===== src/rtl/spi_stop_deser_if.sv =====
// Serial-in / word-out signal bundle for spi_stop_deser.
// slave = deserializer side, master = bit source and word consumer side.
interface spi_stop_deser_if #(
  parameter int WIDTH = 10
);
  logic             enable;
  logic             in;
  logic             clear;
  logic             msb_first;
  logic [WIDTH-1:0] out;
  logic             out_valid;
  logic             out_ready;
  logic             finish;
  logic             busy;
  logic             overrun;
  logic             parity_err;

  modport slave (
    input  enable, in, clear, msb_first, out_ready,
    output out, out_valid, finish, busy, overrun, parity_err
  );

  modport master (
    output enable, in, clear, msb_first, out_ready,
    input  out, out_valid, finish, busy, overrun, parity_err
  );
endinterface


===== src/rtl/spi_stop_deser.sv =====
// Continuous serial-to-parallel deserializer with valid/ready output, overrun and busy status.
// Optional even-parity frame bit enabled by defining STOP_DESER_PARITY_EN.
module spi_stop_deser #(
  parameter int WIDTH = 10,
  parameter int CNT_W = 6
) (
  input logic            clk,
  input logic            rst,
  spi_stop_deser_if.slave bus
);

`ifdef STOP_DESER_PARITY_EN
  localparam int FRAME = WIDTH + 1;
`else
  localparam int FRAME = WIDTH;
`endif

  typedef enum logic {EMPTY, FULL} state_t;

  state_t           state, state_nx;
  logic [WIDTH-1:0] sreg, sreg_nx, word, out_q;
  logic [CNT_W-1:0] count, cnt_nx, pos;
  logic             done, load, ovr_set;
  logic             finish_q, busy_q, overrun_q;

  // Datapath: place the current bit, advance the counter, detect frame end.
  always_comb begin
    word    = sreg;
    pos     = bus.msb_first ? (CNT_W'(WIDTH - 1) - count) : count;
    sreg_nx = sreg;
    cnt_nx  = count;
    done    = 1'b0;
    if (count < CNT_W'(WIDTH)) begin
      for (int unsigned i = 0; i < WIDTH; i++) begin
        if (CNT_W'(i) == pos) word[i] = bus.in;
      end
    end
    if (bus.clear) begin
      sreg_nx = '0;
      cnt_nx  = '0;
    end else if (bus.enable) begin
      if (count == CNT_W'(FRAME - 1)) begin
        // Shift reg restarts from zero so mixed msb_first words hold no stale bits.
        done    = 1'b1;
        cnt_nx  = '0;
        sreg_nx = '0;
      end else begin
        cnt_nx  = count + CNT_W'(1);
        sreg_nx = word;
      end
    end
  end

  always_comb begin
    state_nx = state;
    load     = 1'b0;
    ovr_set  = 1'b0;
    if (done) begin
      if (state == EMPTY || bus.out_ready) begin
        load     = 1'b1;
        state_nx = FULL;
      end else begin
        ovr_set  = 1'b1;
      end
    end else if (state == FULL && bus.out_ready) begin
      state_nx = EMPTY;
    end
  end

  always_ff @(posedge clk) begin
    if (rst) state <= EMPTY;
    else     state <= state_nx;
  end

  always_ff @(posedge clk) begin
    if (rst) begin
      sreg      <= '0;
      count     <= '0;
      out_q     <= '0;
      finish_q  <= 1'b0;
      busy_q    <= 1'b0;
      overrun_q <= 1'b0;
    end else begin
      sreg     <= sreg_nx;
      count    <= cnt_nx;
      finish_q <= done;
      busy_q   <= (cnt_nx != '0);
      if (load)    out_q     <= word;
      if (ovr_set) overrun_q <= 1'b1;
    end
  end

`ifdef STOP_DESER_PARITY_EN
  logic perr_q;

  // On the parity edge word equals the received data bits.
  always_ff @(posedge clk) begin
    if (rst)       perr_q <= 1'b0;
    else if (done) perr_q <= (^word) ^ bus.in;
  end

  assign bus.parity_err = perr_q;
`else
  assign bus.parity_err = 1'b0;
`endif

  assign bus.out       = out_q;
  assign bus.out_valid = (state == FULL);
  assign bus.finish    = finish_q;
  assign bus.busy      = busy_q;
  assign bus.overrun   = overrun_q;

endmodule


===== src/flat_wrapper.sv =====
// flat-port wrapper written by rule: the top's interface ports become plain ports
module spi_stop_deser_flat 
#(
  parameter int WIDTH = 10,
  parameter int CNT_W = 6
)
  (clk, rst, bus_enable, bus_in, bus_clear, bus_msb_first, bus_out_ready, bus_out, bus_out_valid, bus_finish, bus_busy, bus_overrun, bus_parity_err);
  spi_stop_deser_if #(.WIDTH(WIDTH)) bus_i ();
  input logic clk;
  input logic rst;
  input wire logic [$bits(bus_i.enable)-1:0] bus_enable;
  input wire logic [$bits(bus_i.in)-1:0] bus_in;
  input wire logic [$bits(bus_i.clear)-1:0] bus_clear;
  input wire logic [$bits(bus_i.msb_first)-1:0] bus_msb_first;
  input wire logic [$bits(bus_i.out_ready)-1:0] bus_out_ready;
  output wire logic [$bits(bus_i.out)-1:0] bus_out;
  output wire logic [$bits(bus_i.out_valid)-1:0] bus_out_valid;
  output wire logic [$bits(bus_i.finish)-1:0] bus_finish;
  output wire logic [$bits(bus_i.busy)-1:0] bus_busy;
  output wire logic [$bits(bus_i.overrun)-1:0] bus_overrun;
  output wire logic [$bits(bus_i.parity_err)-1:0] bus_parity_err;
  assign bus_i.enable = bus_enable;
  assign bus_i.in = bus_in;
  assign bus_i.clear = bus_clear;
  assign bus_i.msb_first = bus_msb_first;
  assign bus_i.out_ready = bus_out_ready;
  assign bus_out = bus_i.out;
  assign bus_out_valid = bus_i.out_valid;
  assign bus_finish = bus_i.finish;
  assign bus_busy = bus_i.busy;
  assign bus_overrun = bus_i.overrun;
  assign bus_parity_err = bus_i.parity_err;
  spi_stop_deser #(.WIDTH(WIDTH), .CNT_W(CNT_W)) u_core (.clk(clk), .rst(rst), .bus(bus_i));
endmodule

===== config.mk =====
export PLATFORM = ihp-sg13g2
export DESIGN_NAME = spi_stop_deser_flat
export DESIGN_NICKNAME = d
export VERILOG_FILES = /design/src/rtl/spi_stop_deser_if.sv /design/src/rtl/spi_stop_deser.sv /design/src/flat_wrapper.sv
export SDC_FILE = /design/constraint.sdc
export NUM_CORES = 1
export LEC_CHECK = 0
export ABC_AREA = 1
export BUFFER_PORTS_ARGS = -buffer_cell sg13g2_buf_2
export CAP_MARGIN = 20
export CORE_ASPECT_RATIO = 1.25
export CORE_MARGIN = 20
export CORE_UTILIZATION = 50
export DETAILED_ROUTE_END_ITERATION = 10
export PLACE_DENSITY = 0.72
export SKIP_CTS_REPAIR_TIMING = 1
export SLEW_MARGIN = 10
export SYNTH_ARGS = -nofsm -noshare
export SYNTH_HDL_FRONTEND = slang
export SYNTH_SLANG_ARGS = --single-unit

===== constraint.sdc =====
create_clock -name clk -period 1.35 [get_ports clk]
set_input_delay 0.0675 -clock clk [delete_from_list [all_inputs] [get_ports clk]]
set_output_delay 0.0675 -clock clk [all_outputs]
set_load 0.01 [all_outputs]

==> results by stage <==
Power and ir drop:
- VDD sags by at most 0.005395 V.
- In this run the static leakage power is 0.1425 uW.
- Cell internal power was estimated by the tool at about 1500 uW.
- The net switching power is 277.5 uW.
- Combinational logic burns between 5 and 6% of the power.
- The clock network fraction of total power is 25.9%.
- In this run switching power makes up 15.71% of total power.
- The portion of total power attributed to sequential cells is ~69%.
- Dividing total power by cell area gives a power density of 495.0 mW/mm2.
- Power comes to 1766 uW.

Floorplanning:
- The die height is 126.5 um.
- The total core area is roughly 0.0057 mm2.
- The die width is between 100 and 150 um.
- The floorplan die area is 0.01382 mm2.
- During tapcell insertion the tool placed 0 well taps.
- The count of standard-cell rows is 22.
- 22 I/O pins were placed.
- For this configuration, the core starts out at a cell density of 52.48%.

GRT:
- The global-route wire length before repair is 8085 um.
- Global routing used ~7.3% of the available Metal3 tracks.
- The remaining global-route overflow is 0.
- The initial antenna violation count was 0.
- The maximum number of pins on one net before global-route repair is 9.
- In the global route stage, overall resource usage came out at ~5.6%.
- Metal2 is the most crowded layer.
- In the global route stage, Metal4 resource usage came out at 0%.
- The via count of the first global-routing pass is 1360.
- The global routing usage on Metal2 is 16.25%.

STA:
- The clock skew after layout is 0.003645 ns.
- Setup violations remaining at the end of the flow were counted as 0.
- The post-layout worst setup margin is 0.1420 ns.
- The maximum clock rate is 0.8278 GHz.
- At the pin with the least slew margin, the transition time is 0.2527 ns.
- Summed over all failing endpoints, the final setup total negative slack is 0 ns.
- The worst path in the final design needs a cycle of 1.208 ns, including I/O delays and setup.
- Across all hold checks on the routed design, the worst slack comes to 0.09220 ns.
- Headroom to the max-slew limit came out at 89.92%.
- Setup repair after global routing left no endpoint under its margin.
- The final count of pins violating max slew came to 0.
- The final-report hold violation count is 0.
- The max-fanout violation count came to 0.
- The part of the cycle the worst path needs is 89.48%.

Final layout:
- In the final design database the tool counted just under 300 nets.
- The final non-filler cell area is 0.003567 mm2.
- The number of antenna diodes in the final layout is 0.
- The combined area of the multi-input logic cells is 0.001306 mm2.
- The library cell used most frequently in the layout, excluding fill and tap cells, is sg13g2_nand2_1.
- The fraction of final layout cells sized beyond drive strength 1 is 12.68%.
- Counting the fill cells in the layout gives 334.
- The layout overhead on the synthesized area is 19.08%.
- The sequential cell area is 0.001470 mm2.
- Leaving out fill and tap cells, the most frequent cells in the layout are sg13g2_nand2_1, sg13g2_inv_1, sg13g2_dfrbpq_1, sg13g2_tiehi, sg13g2_nand3_1.

Yosys:
- Synthesis produced a netlist whose cell count is 220.
- The count of state elements after synthesis is 30.
- Sorting the synthesized cells by area gives the leading types as sg13g2_dfrbpq_1, sg13g2_nand2_1, sg13g2_nand3_1, sg13g2_a21oi_1, sg13g2_inv_1.
- Each instance of the synthesized netlist takes up on average 13.62 um2.
- The netlist area before placement is approximately 0.0030 mm2.
- Sequential cells were found to cover between 40 and 50% of the synthesized design area.
- Counting distinct cell types in the post-synthesis netlist gives 21.
- The number of synthesis warnings is 1.
- The share of Yosys cell area claimed by the top area cell type is 49.06%.
- The dominant cell type by area after synthesis is sg13g2_dfrbpq_1.

Hold path:
- Along the worst hold path, the cell count comes to 4.
- The class of the most critical hold timing path is primary input to flip-flop.

Critical path:
- The required time at the endpoint of the critical path is 1.44 ns.
- The critical path endpoint category is a flip-flop.
- The length in cells of the worst reg-to-reg path is 6.
- On the critical path the largest part of the delay comes from simple AND/OR/NAND/NOR gates.
- Walking the worst path, the cells encountered are nor2_2 > nand4_1 > nor4_2 > buf_2 > o21ai_1 > a21oi_1.
- At the worst endpoint, the arrival time is 1.30 ns.
- The maximum fanout along the worst path is 8.
- The biggest cell delay along the critical path is 0.22 ns.
- STA classifies the critical path startpoint as a flip-flop.
- On the critical path, the stage with the largest delay is an instance of sg13g2_dfrbpq_1.
- The critical path depth is 6.
- Together, buffers and inverters on the worst path number 1.
- The critical path class is flip-flop to flip-flop.

CTS:
- Clock-pin slew was measured on the worst setup and hold paths at 0.04 ns.
- The clock passes through at most 2 buffers.
- The CTS buffer count is 9.
- Clock latency on the worst-skew pair, taken at its later pin, is 0.22 ns.
- CTS saw 30 sinks.
- TritonCTS built the clock tree.
- The tree is rooted in a sg13g2_buf_4.
- In this run the number of H-tree levels came out at 3.

Placement:
- The congestion estimate from routability-driven global placement came to 0.5012.
- Once placement finished, the instance area stood at ~0.0034 mm2.
- In this run the tool buffered the top-level ports with 20 buffer cells.
- Summed over all nets, the half-perimeter wirelength after detailed placement is 4075 um.
- The worst-case setup slack after placement is 0.1246 ns.

Routing:
- The count of nets left with antenna violations once routing finished came out at 0.
- The final wirelength is 5200 um.
- The detailed router finished its first iteration with 68 violations.
- Dividing the detail-routed via count by the number of cells gives 5.169.
- The number of optimization iterations in the first detailed-route pass is 4.
- Dividing the detail-routed wire length by the instance count gives 18.31 um.
- For this run, design rule violations remaining after detail routing come to 0.
- The routed via count is 1468.

Run:
- Max-cap violations in this run came to 0.

Run status:
- The run finished with clean final reports.
[per-layer routing]
metal   part of all wire [%]  routed length [um]
Metal5                     0                   0
Metal2                    60                3133
Metal4                   2.2                 112
Metal3                    38                1955
[path summary, 6_finish.rpt]
path	start	end	slack [ns]
min reg2reg	u_core.bus.overrun$_SDFFE_PP0P_	u_core.bus.overrun$_SDFFE_PP0P_	0.30
min	bus_out_ready	u_core.bus.out_valid$_SDFFE_PP0P_	0.09
max reg2reg	u_core.count[2]$_SDFF_PP0_	u_core.bus.out[5]$_SDFFE_PP0P_	0.14
max	u_core.count[2]$_SDFF_PP0_	u_core.bus.out[5]$_SDFFE_PP0P_	0.14
[cell usage after synthesis, drive strengths merged]
| cell type | n |
|---|---|
| a21oi | 25 |
| and2 | 3 |
| buf | 7 |
| dfrbpq | 30 |
| inv | 28 |
| nand2 | 54 |
| nand2b | 2 |
| nand3 | 26 |
| nand4 | 1 |
| nor2 | 17 |
| nor2b | 6 |
| nor3 | 1 |
| nor4 | 1 |
| o21ai | 15 |
| tiehi | 1 |
| tielo | 1 |
| xnor2 | 1 |
| xor2 | 1 |
[power by group through the flow]
stage	sequential [uW]	clock, uW	combinational [uW]
2_1_floorplan	1220	0	65.9
3_3_place_gp	1230	0	92.0
3_5_place_dp	1230	0	92.7
4_1_cts	1210	472	92.9
5_1_grt	1210	511	107
6_report	1210	457	96.4
[state kept, by name, summed over array words and instances (netlist names)]
name / flops
u_core.bus.finish: 1
u_core.sreg: 10
u_core.count: 6
u_core.bus.busy: 1
u_core.bus.out: 10
u_core.bus.out_valid: 1
u_core.bus.overrun: 1
[tightest hold or removal path, delay by kind of cell]
kind                   cells  cell delay, ns
AND/OR/NAND/NOR            1            0.05
buffers and inverters      2            0.10
AO/OA/AOI/OAI              1            0.06
[metrics by stage]
stage               utilization (%)  cells
floorplan                         -    249
global placement              59.69    272
detailed placement            59.69    272
CTS                           62.17    283
global route                  62.49    284
finish                        62.49    284
[kinds of logic (layout without fill, tap and decap cells)]
kind of cell	after synthesis	count (layout)	share of synthesized area, %
buffers and inverters	35	70	6.844
AOI/OAI and AO/OA	40	40	12.11
xor gates and xnor gates	2	2	0.9691
DFF	30	30	49.06
and+or+nand+nor	111	111	30.53
other	2	31	0.4846
[layout make-up]
class	count	share of cell area [%]
Timing Repair Buffer	31	7.630
Inverter	28	4.273
Clock inverter	2	0.3052
Sequential cell	30	41.20
Multi-Input combinational cell	153	36.62
Tie cell	31	6.307
Clock buffer	9	3.662
Power figures use the tool's default switching activity.
